`src/rtl/micro_counter_pkg.sv`:
```
// Shared types and helpers for the micro-tile pattern counter.
// Holds the mode encoding, LFSR tap table and Gray conversion.
package micro_counter_pkg;

    typedef enum logic [1:0] {
        MODE_UP   = 2'b00,
        MODE_DOWN = 2'b01,
        MODE_GRAY = 2'b10,
        MODE_LFSR = 2'b11
    } mode_e;

    // Galois right-shift masks; bit (t-1) set for each feedback tap t.
    function automatic logic [15:0] lfsr_taps(input int width);
        case (width)
            4:       return 16'h000C;
            5:       return 16'h0014;
            6:       return 16'h0030;
            7:       return 16'h0060;
            8:       return 16'h00B8;
            9:       return 16'h0110;
            10:      return 16'h0240;
            11:      return 16'h0500;
            12:      return 16'h0E08;
            13:      return 16'h1C80;
            14:      return 16'h3802;
            15:      return 16'h6000;
            16:      return 16'hB400;
            default: return 16'h0000;
        endcase
    endfunction

    function automatic logic [15:0] to_gray(input logic [15:0] b);
        return b ^ (b >> 1);
    endfunction

endpackage

```
`src/rtl/micro_pattern_counter_prescaler.sv`:
```
// Enable-gated prescaler: ticks every div+1 enabled cycles.
// A clear restarts the interval from zero.
module micro_prescaler
    import micro_counter_pkg::*;
#(
    parameter int W = 4
) (
    input  logic         clk,
    input  logic         rst,
    input  logic         enable,
    input  logic [W-1:0] div,
    input  logic         clear,
    output logic         tick
);

    logic [W-1:0] pcnt;

    // >= lets a lowered div take effect on the next enabled cycle
    assign tick = enable && (pcnt >= div);

    always_ff @(posedge clk or posedge rst) begin
        if (rst) begin
            pcnt <= '0;
        end else if (clear || tick) begin
            pcnt <= '0;
        end else if (enable) begin
            pcnt <= pcnt + 1'b1;
        end
    end

endmodule

```
`src/rtl/micro_pattern_counter.sv`:
```
// Bring-up / pad-test pattern generator for the micro tile:
// up, down, Gray or LFSR pattern with prescaler, load and bypass.
module micro_pattern_counter
    import micro_counter_pkg::*;
#(
    parameter int WIDTH       = 8,
    parameter int PRESCALE_W  = 4,
    parameter int SYNC_STAGES = 2
) (
    input  logic                  clk,
    input  logic                  rst,
    input  logic [1:0]            mode,
    input  logic                  enable,
    input  logic [PRESCALE_W-1:0] div,
    input  logic                  load,
    input  logic [WIDTH-1:0]      load_val,
    input  logic                  bypass,
    input  logic [WIDTH-1:0]      bypass_val,
    output logic [WIDTH-1:0]      pat_out,
    output logic                  wrap
);

    if (WIDTH < 4 || WIDTH > 16) begin : g_bad_width
        $error("micro_pattern_counter: WIDTH must be 4..16");
    end
    if (SYNC_STAGES < 2) begin : g_bad_sync
        $error("micro_pattern_counter: SYNC_STAGES must be >= 2");
    end

    localparam logic [15:0]      TAPS16 = lfsr_taps(WIDTH);
    localparam logic [WIDTH-1:0] TAPS   = TAPS16[WIDTH-1:0];
    localparam logic [WIDTH-1:0] ONE    = WIDTH'(1);

    logic [SYNC_STAGES-1:0] rst_sync;
    logic                   rst_i;
    mode_e                  md;
    logic                   tick;
    logic [WIDTH-1:0]       cnt;
    logic [WIDTH-1:0]       lfsr;
    logic [WIDTH-1:0]       lfsr_step;
    logic [WIDTH-1:0]       value;

    always_ff @(posedge clk or posedge rst) begin
        if (rst) begin
            rst_sync <= '1;
        end else begin
            rst_sync <= {rst_sync[SYNC_STAGES-2:0], 1'b0};
        end
    end

    assign rst_i = rst_sync[SYNC_STAGES-1];
    assign md    = mode_e'(mode);

    micro_prescaler #(
        .W (PRESCALE_W)
    ) u_prescaler (
        .clk    (clk),
        .rst    (rst_i),
        .enable (enable),
        .div    (div),
        .clear  (load),
        .tick   (tick)
    );

    assign lfsr_step = {1'b0, lfsr[WIDTH-1:1]}
                     ^ (lfsr[0] ? TAPS : '0);

    always_ff @(posedge clk or posedge rst_i) begin
        if (rst_i) begin
            cnt  <= '0;
            lfsr <= ONE;
            wrap <= 1'b0;
        end else if (load) begin
            cnt  <= load_val;
            lfsr <= (load_val == '0) ? ONE : load_val;
            wrap <= 1'b0;
        end else if (tick) begin
            case (md)
                MODE_UP, MODE_GRAY: begin
                    cnt  <= cnt + 1'b1;
                    wrap <= &cnt;
                end
                MODE_DOWN: begin
                    cnt  <= cnt - 1'b1;
                    wrap <= (cnt == '0);
                end
                MODE_LFSR: begin
                    lfsr <= lfsr_step;
                    wrap <= (lfsr_step == ONE);
                end
                default: wrap <= 1'b0;
            endcase
        end else begin
            wrap <= 1'b0;
        end
    end

    always_comb begin
        value = cnt;
        case (md)
            MODE_GRAY: value = WIDTH'(to_gray(16'(cnt)));
            MODE_LFSR: value = lfsr;
            default:   value = cnt;
        endcase
    end

    // Raw rst so the pads see bypass_val the instant reset asserts
    assign pat_out = (rst || bypass) ? bypass_val : value;

endmodule

```
`config.mk`:
```
export PLATFORM = asap7
export DESIGN_NAME = micro_pattern_counter
export DESIGN_NICKNAME = d
export VERILOG_FILES = /design/src/rtl/micro_counter_pkg.sv /design/src/rtl/micro_pattern_counter_prescaler.sv /design/src/rtl/micro_pattern_counter.sv
export SDC_FILE = /design/constraint.sdc
export NUM_CORES = 1
export LEC_CHECK = 0
export BUFFER_PORTS_ARGS = -buffer_cell BUFx4_ASAP7_75t_R
export CAP_MARGIN = 30
export CORE_MARGIN = 0.5
export CORE_UTILIZATION = 45
export CORNER = WC
export CTS_CLUSTER_DIAMETER = 10
export DETAILED_ROUTE_END_ITERATION = 7
export GPL_TIMING_DRIVEN = 0
export PLACE_DENSITY = 0.74
export SYNTH_ARGS = -nofsm -noshare
export SYNTH_HDL_FRONTEND = slang
export SYNTH_HIERARCHICAL = 1
export SYNTH_MINIMUM_KEEP_SIZE = 0
export SYNTH_SLANG_ARGS = --single-unit
```
`constraint.sdc`:
```
# times in ps, capacitances in fF
create_clock -name clk -period 1100 [get_ports clk]
set_input_delay 110 -clock clk [delete_from_list [all_inputs] [get_ports clk]]
set_output_delay 110 -clock clk [all_outputs]
set_load 3 [all_outputs]
```
==> flow_results.org, run 1 <==
** Power
- Summing internal, switching and leakage power gives 0.00005034 W.
- Leakage :: about 370 nW
- Ratio of total power to cell area :: 1354 mW/mm²
- Peak supply drop :: 386.9 µV

** CTS
- The tree is rooted in a BUFx2.
- Clock-pin slew was measured on the worst setup and hold paths at between 50 and 60 ps.
- Post-CTS resize count :: 0
- Num Clock Sinks :: 23
- At the later pin of the worst-skew pair, clock insertion delay measures a little over 70 ps.
- H-Tree Depth :: 1
- The longest clock path from root to sink contains 2 buffers.
- Number of buffers inserted to repair setup after CTS :: 0
- Number of buffers inserted for hold repair after clock tree synthesis :: 0
- Number of buffers created by CTS :: 3
- TritonCTS clock tree :: done

** Finish
- Total number of nets in the final design :: 329
- In the final layout, the multi-input gates occupy 18.17 µm².
- Number of fill cells in the layout :: 389
- The number of antenna diodes in the final layout is 0.
- The area growth from synthesis to layout is 20.51%.
- Summing all flip-flop and latch instances after layout gives between 8 and 9 µm².
- Fraction of final layout cells with drive strength greater than 1 :: 0.3667
- Leaving out fill and tap cells, the most frequent cell in the layout is BUFx4.
- The top cell types in the final layout, fill and taps aside, are BUFx4, INVx1, AO21x1.

** Global route
- Global-route wire length before repair :: around 1000 µm
- Global routing finished with a remaining overflow of 0.
- In the global route stage, overall resource usage came out at 0.09170.
- Largest net degree at the start of global routing :: 19
- The via count of the first global-routing pass was approximately 2300.

** Yosys
- A synthesized cell averages 0.1275 µm².
- In this run the cell area of the synthesized design comes to 30.85 µm².
- Top cells by area, synth :: DFFASRHQNx1, AO21x1, AO221x1
- Leading area contributor after synthesis :: DFFASRHQNx1
- Synthesis-stage register bit count :: 23
- The most used flip-flop cell after synthesis is DFFASRHQNx1.
- For this run, asynchronously set or reset flops after synthesis account for 1.000.
- In this run, distinct cell masters in the synthesized netlist total 49.
- After technology mapping, the gate count stands at 242.
- Share of the synthesized area in the top cell type :: 0.2826
- For this run, the number of Yosys warnings is 33.
- Register area share after synthesis :: 0.2826

** Worst setup path
- Critical Path Start Type :: flop
- Class of the most critical setup path :: reg -> reg
- STA classifies the critical path endpoint as a flop.
- Crit path arrival time :: 656 ps
- The worst register-to-register path has a depth of 10.
- R2R Setup Slk :: 498 ps
- Worst path required time :: 1154 ps
- Destination of the worst register-to-register timing path :: cnt[7]
- Of all nets on the critical path, the largest fanout is 8.
- Launching point of the worst reg2reg path :: u_prescaler/pcnt[0]

** Floorplanning
- Die Outline Area :: 86.12 µm²
- Starting Density :: 0.4640
- The core region is ~66 µm².
- Die Span X :: roughly 9.3 µm
- Top Ports :: 36
- Overall die height :: 9.280 µm
- The floorplan has 30 rows.

** STA
- Summed over all failing endpoints, the final setup total negative slack is 0 ps.
- Measured against its own limit, the worst slew margin works out to 0.2013.
- The max-slew violation count was 0.
- Smallest setup slack after layout :: 497.7 ps
- Setup repair after global routing missed its margin :: false
- Skew final :: 7.064 ps
- For the pin with the worst max-slew slack, the measured transition is 255.6 ps.
- Derived from the worst setup path, the maximum achievable clock frequency is ~1700 MHz.
- Period Utilization, post-route :: 0.5475
- Final Hold Vio Count :: 0
- Min Clock Period, post-route :: 602.3 ps
- Setup-failing EPs final :: 0

** Drt
- The final layout contains routed wiring with a total length of 617 µm.
- Via count of the routed design :: between 2000 and 2500
- Detailed-routing iteration count for the pre-antenna-repair pass :: 4
- The detailed router put a total of 239 µm of wire on M2.
- Remaining antenna violation count after routing :: 0
- Detailed Route Iter0 Violations :: 54
- Post-route DRC violation count :: 0
- M3 layer wire length in the routed design :: roughly 310 µm
- Dividing the detail-routed wire length by the instance count gives 1.714 µm.
- Detailed routing placed a total of 60 µm of wire on M4.
- Detailed-route vias per instance :: 6.842

** Place
- At the placement stage, the worst setup path has a slack of 496.2 ps.
- Routability cong. :: 0.5302
- Final HPWL DP :: a little under 500 µm
- During placement, the flow inserted port buffers numbering 33.

** Min path
- The worst hold path belongs to the class in -> async.

** Status
- The flow ran to the end, and the final reports show no timing, DRC or antenna violations.

** Run
- Across the run, the number of max-cap violations was 0.
==> power breakdown <==
part / internal, W / switching [W]
combinational: 0.0000121 / 0.0000110
sequential: 0.0000165 / 0.00000170
clock: 0.00000289 / 0.00000574
total: 0.0000315 / 0.0000184
==> cell families (layout without fill, tap and decap cells) <==
kind of cell    after synthesis  after routing  synth area share
simple gates                 73             73            0.2377
compound gates               72             72            0.2717
buf+inv                      56             93            0.1243
flops                        23             23            0.2826
xor+xnor                     13             13           0.06853
other cells                   3             24          0.004253
fa+ha+maj                     2              2           0.01087
==> layer usage <==
metal,share of wire,up-vias,global-route usage
M6,0,0,0
M5,0.016,0,0.01874
M2,0.39,1345,0.2249
M7,0,-,0
M4,0.097,19,0.01231
M3,0.50,162,0.1878
M1,-,937,-
==> critical path, cell delays in order, from the launching register on <==
cell         delay, ps
DFFASRHQNx1        131
OA211x2             78
OR4x1               57
AO21x2              47
INVx1               15
BUFx2               45
INVx1               19
OR3x1               66
OA222x2             58
OA31x2              46
NAND2x2             18
==> synth_stat cells, types with 2 or more instances <==
master	instances
AND2x2	8
DFFASRHQNx1	23
BUFx6f	7
NOR3x1	2
AOI211x1	2
OAI21x1	4
AOI21x1	3
XOR2x2	4
BUFx4f	2
OA211x2	7
AND3x1	5
OR4x1	7
TIEHIx1	2
AO22x1	2
OR2x2	3
XNOR2x2	7
AND4x2	3
NAND3x1	2
AO21x1	29
OR3x1	9
AO221x1	12
AND3x2	2
AO21x2	2
BUFx3	6
AND4x1	8
NOR2x1	7
XNOR2x1	2
INVx1	31
INVx2	2
BUFx2	7
OA21x2	4
NAND2x1	11
==> cell type report <==
cell class                 count  area share
tie                           24     0.02824
tap                           60     0.04706
timing repair buffer          33     0.09059
buffer                        22     0.06157
inverter                      34     0.04157
multi-input combinational    160      0.4886
clock buffer                   4    0.007843
sequential                    23      0.2345
==> sequential cells by signal, indices dropped and copies added, names as in the netlist <==
register / count
rst_sync: 2
u_prescaler/pcnt: 4
cnt: 8
wrap: 1
lfsr: 8
==> per-stage QoR <==
step                utilization  instance area [µm²]  hold slack, ps  cells
finish                   0.5592                37.18           42.60    360
global route             0.5592                37.18           40.63    360
CTS                      0.5592                37.18           42.04    360
detailed placement       0.5548                36.89           69.17    356
global placement         0.5548                36.89           68.17    356
floorplan                     -                31.77           67.23    263
==> worst max path at each step <==
stage                        startpoint      to  slack (ps)  cells after the start
floorplan           u_prescaler/pcnt[0]  cnt[7]         539                     10
global placement                 div[2]  cnt[7]         500                     11
detailed placement               div[0]  cnt[7]         496                     11
CTS                 u_prescaler/pcnt[0]  cnt[7]         500                     10
global route        u_prescaler/pcnt[0]  cnt[7]         485                     10
finish              u_prescaler/pcnt[0]  cnt[7]         498                     10
Power figures use the tool's default switching activity.
==> run 2: changes to the inputs <==
Settings changed: PLACE_DENSITY 0.74 to 0.76.
Clock period 1100 ps to 520 ps, I/O delays scaled along.
==> flow_results.org, run 2 (synthesized netlist as in run 1, its figures left out) <==
** Drt
- Via count of the routed design :: 2451 (-0.49%)
- The number of optimization iterations in the first detailed-route pass is 4 (unchanged).
- Drt total wl :: 636 µm (+3.1%)
- The number of nets with antenna violations after detailed routing is 0 (unchanged).
- The per-cell via count in the routed design is 6.642 (-2.9%).
- The post-detailed-route DRC marker count was 0 (unchanged).
- Detailed Route Iter0 Violations :: 79 (+46%)
- Routed wirelength normalized by instance count :: 1.724 µm (+0.57%)

** Power
- Ratio of total power to cell area :: 2817 mW/mm² (+110%)
- The peak supply drop is 900.8 µV (+130%).
- The sum of internal, switching and leakage power came to 0.0001069 W (+110%).
- The static power due to leakage came to 386.7 nW (+4.8%).

** Place
- Instance area at placement :: 36.92 µm² (about the same)
- Routability cong. :: 0.5225 (-1.5%)
- I/O Buffers :: 33 (unchanged)
- The final HPWL from detailed placement came to 485.2 µm (-0.14%).

** Finish
- Most used cells in the layout excluding fill and tap cells :: BUFx4, INVx1, AO21x1
- In the final layout, the registers with the most flip-flops are cnt x8, lfsr x8, u_prescaler/pcnt x4.
- Most common library cell in the layout ignoring fill and taps :: BUFx4
- Total number of nets in the final design :: 338 (+2.7%)
- From synthesis to final layout, the design area changed by 23.02%.
- The diode insertion count for antenna repair is 0 (unchanged).
- The final non-filler cell area was 37.95 µm² (+2.1%).
- Fraction of final layout cells with drive strength greater than 1 :: 0.3916 (+0.02492)

** Worst setup path
- Series of cell instances along the critical path :: XNOR2x2, OR4x1, AO21x2, INVx2, INVx2, OR3x1, BUFx3, OR4x1, NAND2x2
- The largest individual stage delay along the critical path comes from the cell DFFASRHQNx1.
- R2R Setup Slk :: 15 ps (-482 ps)
- The arrival time reported for the critical path endpoint is 558 ps (-99 ps).
- STA classifies the critical path endpoint as a flop.
- The number of buffers and inverters on the critical path came to 3 (unchanged).
- Class of the most critical setup path :: reg -> reg
- The largest driver fanout on the critical path is 4 (-4).
- The maximum cell stage delay along the critical path is 114 ps (-18 ps).
- STA classifies the critical path startpoint as a flop.
- Worst path required time :: 573 ps (-581 ps)
- Grouping stages by cell kind, the critical path spends the most delay in simple AND/OR/NAND/NOR gates.

** STA
- The minimum clock period after layout came to 504.7 ps (-97.55 ps).
- Setup-failing EPs final :: 0 (unchanged)
- The maximum achievable frequency is 1981 MHz (+19%).
- The tightest slew margin relative to the limit is 0.1924 (-0.008866).
- Transition time at the pin with the least slew margin :: 258.4 ps (+2.837 ps)
- The max-slew violation count is 0 (unchanged).
- The worst hold margin came to 11.47 ps (-31.13 ps).
- The clock tree skew after final layout came to 7.079 ps (+0.01546 ps).
- The number of hold-slack violations in the final timing report was 0 (unchanged).
- The part of the cycle the worst path needs is 0.9706 (+0.4231).
- Setup repair after global routing missed its margin :: false

** Floorplanning
- Number of placement rows :: 30 (unchanged)
- Core Area :: 66.48 µm² (unchanged)
- Die Span X :: 9.280 µm (unchanged)
- Starting Density :: 0.4640 (unchanged)
- Overall die height :: 9.280 µm (unchanged)
- The number of placed I/O pins is 36 (unchanged).
- The area of the die came to 86.12 µm² (unchanged).

** Status
- Status :: complete, no violations

** Global route
- The overall fraction of global-route tracks in use was 0.09251 (+0.0008101).
- The first-pass GRT wire length came to 1038 µm (+0.87%).
- Largest net degree at the start of global routing :: 19 (unchanged)
- Via count of the first global-routing pass :: 2253 (-0.40%)
- The global-route congestion overflow total came to 0 (unchanged).

** Min path
- Type of the most critical hold path :: in -> async

** CTS
- The total clock buffers created by CTS was 3 (unchanged).
- Clock transition time at the flip-flop clock pins of the worst setup and hold paths :: 59 ps (about the same)
- The deepest level of the CTS H-tree is 1 (unchanged).
- TritonCTS built the clock tree.
- Num Clock Sinks :: 23 (unchanged)
- The maximum count of clock buffers along a single path is 2 (unchanged).
- Clock Latency Late Sink :: 71 ps (about the same)
- Clk Tree Root Cell :: BUFx2

** Run
- Max-cap violation count :: 0 (unchanged)
-- run 2: through the flow --
step                  util  worst slack (ps)  std cells  setup TNS, ps
floorplan                -            -27.30        263         -39.64
global placement    0.5553            -55.90        356         -101.6
detailed placement  0.5553            -59.11        356         -116.9
CTS                 0.5697            -14.42        367         -17.62
global route        0.5708             4.671        369              0
finish              0.5708             15.27        369              0
-- run 2: layout make-up --
class / instances / area, µm²
tie: 24 / 1.050
clock buffer: 4 / 0.2916
inverter: 34 / 1.575
sequential: 23 / 8.719
multi-input combinational: 160 / 18.23
buffer: 21 / 2.216
tap: 60 / 1.750
fill: 399 / 28.53
timing repair buffer: 43 / 4.126
-- run 2: worst paths after layout --
path,startpoint,end,depth (start not counted)
max,u_prescaler/pcnt[3],cnt[7],9
min,rst,rst_sync[1],3
max reg2reg,u_prescaler/pcnt[3],cnt[7],9
min reg2reg,rst_sync[0],rst_sync[1],1
max in group asynchronous,rst_sync[1],u_prescaler/pcnt[2],2
min in group clk,load_val[1],cnt[1],2
-- run 2: per-layer routing --
metal / GRT usage / vias up / wire length (µm) / share of wire
M5: 0.02022 / 0 / 11 / 0.017
M6: 0 / 0 / 0 / 0
M2: 0.2250 / 1330 / 249 / 0.39
M1: - / 955 / - / -
M3: 0.1864 / 149 / 321 / 0.50
M4: 0.01705 / 17 / 53 / 0.083
M7: 0 / - / 0 / 0
-- run 2: report_power, final --
part           total (W)  switching [W]  internal, W
Sequential     0.0000383     0.00000328    0.0000349
Combinational  0.0000507      0.0000242    0.0000262
Clock          0.0000180      0.0000118   0.00000611
Total           0.000107      0.0000393    0.0000672
-- run 2: what timing repair did --
item	4_1_cts	5_1_grt
hold buffers	1	0
endpoints found under the setup margin	5	8
setup buffers	6	3
pin swaps	4	8
gates resized for setup	3	0
hold endpoints to repair	2	0
-- run 2: worst min-delay path: stages --
cell and delay (ps):
BUFx2 23, BUFx4 38, INVx1 21
==> run 3: changes to the inputs <==
Settings changed: CTS_CLUSTER_SIZE set to 12, PLACE_DENSITY 0.76 to 0.77, REMOVE_ABC_BUFFERS set to 1, SYNTH_HIERARCHICAL 1 to not set, SYNTH_MINIMUM_KEEP_SIZE 0 to not set.
==> flow_results.org, run 3 <==
** Status
- Status :: complete, no violations

** Min path
- Type of the most critical hold path :: in -> async

** Place
- The routability-driven placement congestion ratio was 0.5150 (-1.4%).
- The total instance count after detailed placement is 316 (-11%).
- Instance area at placement :: 32.85 µm² (-11%)
- I/O Buffers :: 35 (+6.1%)
- The final HPWL from detailed placement came to 421.1 µm (-13%).

** Drt
- M3 layer wire length in the routed design :: 287 µm (-11%)
- Via count of the routed design :: 2201 (-10%)
- Drt total wl :: 570 µm (-10%)
- Detailed Route Iter0 Violations :: 81 (+2.5%)
- The routed wire length on M4 was 63 µm (+19%).
- Detailed-routing iteration count for the pre-antenna-repair pass :: 4 (unchanged)
- The post-detailed-route wirelength per cell came to 1.765 µm (+2.4%).
- Remaining antenna violation count after routing :: 0 (unchanged)
- The M2 wire length was 207 µm (-17%).
- Detailed-route vias per instance :: 6.814 (+2.6%)
- The post-detailed-route DRC marker count is 0 (unchanged).

** Yosys
- DFFASRHQNx1 takes more of the synthesized area than any other cell.
- Register area share after synthesis :: 0.3110 (+0.02836)
- The number of library cell types mapped by synthesis came to 41 (-16%).
- Most frequently used cell type in the post-synthesis netlist :: INVx1
- The post-synthesis register bit count is 23 (unchanged).
- In the synthesized netlist the dominant register cell turns out to be DFFASRHQNx1.
- The cell area after technology mapping was 28.04 µm² (-9.1%).
- Proportion of synthesized flip-flops having asynchronous set or reset :: 1.000 (unchanged)
- Sorting the synthesized cells by how often they occur yields INVx1, AO21x1, DFFASRHQNx1.
- The synthesized instance count came to 217 (-10%).
- The area share of the leading cell type in the synthesized netlist came to 0.3110 (+0.02836).
- The mean instance size in the synthesized netlist was 0.1292 µm² (+1.3%).
- Synthesis warning total :: 1 (-97%)
- After synthesis, the cell types taking the most area are DFFASRHQNx1, AO21x1, AO222x2.

** CTS
- TritonCTS clock tree :: done
- Number of buffers created by CTS :: 3 (unchanged)
- The latest clock arrival within the worst-skew pair is 75 ps (+4 ps).
- The CTS sink count came to 23 (unchanged).
- Clock tree synthesis selected as its root buffer the cell BUFx2.
- Post-CTS resize count :: 0 (-3)
- The maximum count of clock buffers along a single path came to 2 (unchanged).
- The deepest level of the CTS H-tree came to 1 (unchanged).
- The clock slew seen by the registers of the worst setup and hold paths is 66 ps (+8 ps).

** Floorplanning
- Overall die height :: 8.893 µm (-4.2%)
- The die extent in x was 8.893 µm (-4.2%).
- The area of the die was 79.09 µm² (-8.2%).
- Number of placement rows :: 29 (-3.3%)
- Core Area :: 61.31 µm² (-7.8%)
- Top Ports :: 36 (unchanged)
- Starting Density :: 0.4573 (-0.006723)

** Finish
- The share of cells above drive strength 1 was 0.3849 (-0.006680).
- Most used cells in the layout excluding fill and tap cells :: BUFx4, INVx1, AO21x1
- The final non-filler cell area was 33.64 µm² (-11%).
- The net count reported at finish is 294 (-13%).
- The final non-filler cell total was 323 (-12%).
- The number of fillers in the final layout is 347 (-13%).
- The area growth from synthesis to layout is 19.97%.
- Diodes inserted :: 0 (unchanged)
- Register cell area after layout :: 8.719 µm² (unchanged)
- Largest registers :: cnt x8, lfsr x8, u_prescaler.pcnt x4
- Fraction of the core area covered by cells at the end of the flow :: 0.5486 (-0.02220)
- The area of combinational cells with multiple inputs was 16.10 µm² (-12%).
- Most common library cell in the layout ignoring fill and taps :: BUFx4

** STA
- The clock tree skew after final layout came to 9.830 ps (+2.750 ps).
- The slew of the pin with the lowest slew margin came to 135.8 ps (-122.6 ps).
- The worst hold margin came to 10.26 ps (-1.216 ps).
- The maximum achievable frequency is 1985 MHz (+0.17%).
- The max-slew violation count was 0 (unchanged).
- The minimum clock period after layout came to 503.9 ps (-0.8453 ps).
- Setup repair after global routing missed its margin :: false
- Worst slew margin relative to its limit :: 0.5757 (+0.3832)
- Period Utilization, post-route :: 0.9690 (-0.001626)
- Final Hold Vio Count :: 0 (unchanged)
- Setup-failing EPs final :: 0 (unchanged)

** Worst setup path
- Series of cell instances along the critical path :: INVx2, AND3x1, AO21x1, AO221x1, INVx1, AO21x1, BUFx4
- Worst path required time :: 468 ps (-105 ps)
- The largest driver fanout on the critical path was 10 (+6).
- Setup crit end kind :: output pin
- Worst stage delay on the critical path :: 156 ps (+42 ps)
- Counting stages on the worst path, the most repeated cell is AO21x1.
- The worst setup path is launched from a flop.
- The number of buffers and inverters on the critical path was 3 (unchanged).
- Crit path arrival time :: 452 ps (-106 ps)
- The slowest stage of the critical path belongs to the cell DFFASRHQNx1.
- Class of the most critical setup path :: reg -> out
- Gate family responsible for the most delay along the worst path :: flip-flops

** Power
- Peak supply drop :: 1045 µV (+16%)
- Leakage :: 332.5 nW (-14%)
- Sum of internal, switching and leakage power :: 0.0001053 W (-1.5%)
- The cell area power density was 3130 mW/mm² (+11%).

** Global route
- The largest net degree at the start of global routing came to 22 (+3).
- The via count of the first global-routing pass is 1944 (-14%).
- The global-route congestion overflow total came to 0 (unchanged).
- The overall fraction of global-route tracks in use was 0.09093 (-0.001572).
- Global-route wire length before repair :: 899 µm (-13%)

** Run
- Max-cap violation count :: 0 (unchanged)
[run 3: timing repair]
item | 4_1_cts | 5_1_grt
setup buffers | 0 | 0
endpoints found under the hold margin | 2 | 0
hold buffers | 1 | 0
[run 3: final cells by class]
class	instances	area share
sequential	23	0.2592
inverter	37	0.05115
tie	24	0.03121
timing repair buffer	38	0.1170
clock buffer	4	0.01257
multi-input combinational	139	0.4785
tap	58	0.05028
[run 3: path summary, 6_finish.rpt]
path                       slack, ps           to   startpoint  cells after the start
setup / recovery                  16   pat_out[2]       cnt[2]                      7
hold / removal                    10  rst_sync[0]          rst                      3
setup reg to reg                  21       cnt[6]       cnt[0]                      7
hold reg to reg                   42      lfsr[7]  rst_sync[1]                      0
max in group asynchronous        342      lfsr[0]  rst_sync[1]                      2
min in group clk                  20      lfsr[7]  load_val[7]                      2
[run 3: stage by stage]
step	setup slack (ps)	setup TNS, ps
after floorplan	53.24	0
final	16.11	0
after global routing	1.984	0
after detailed placement	-3.820	-3.820
after CTS	18.93	0
after global placement	-4.264	-4.264
[run 3: worst reg2reg max path, stage delays in order, from the launching register on]
cell and delay, ps:
DFFASRHQNx1 148, INVx1 56, FAx1 69, AND4x1 64, AO32x1 48, AND2x2 34, OA21x2 30, AO221x2 30
[run 3: logic make-up after synthesis]
| logic type | count (synthesis) | synth area share |
|---|---|---|
| xor gates and xnor gates | 9 | 0.05200 |
| DFF | 23 | 0.3110 |
| AOI/OAI and AO/OA | 74 | 0.3255 |
| other | 2 | 0.003120 |
| adders and majority gates | 2 | 0.01196 |
| buffers and inverters | 53 | 0.1118 |
| and+or+nand+nor | 54 | 0.1846 |
[run 3: report_power, final]
group          internal [W]  switching (W)
combinational     0.0000220      0.0000179
sequential        0.0000348     0.00000648
clock             0.0000110      0.0000128
total             0.0000678      0.0000372
[run 3: routing by layer]
metal	vias up	share of wire	global-route usage
M1	839	-	-
M2	1178	0.36	0.2117
M3	158	0.50	0.1896
M4	26	0.11	0.02439
M5	0	0.019	0.01437
M6	0	0	0
M7	-	0	0
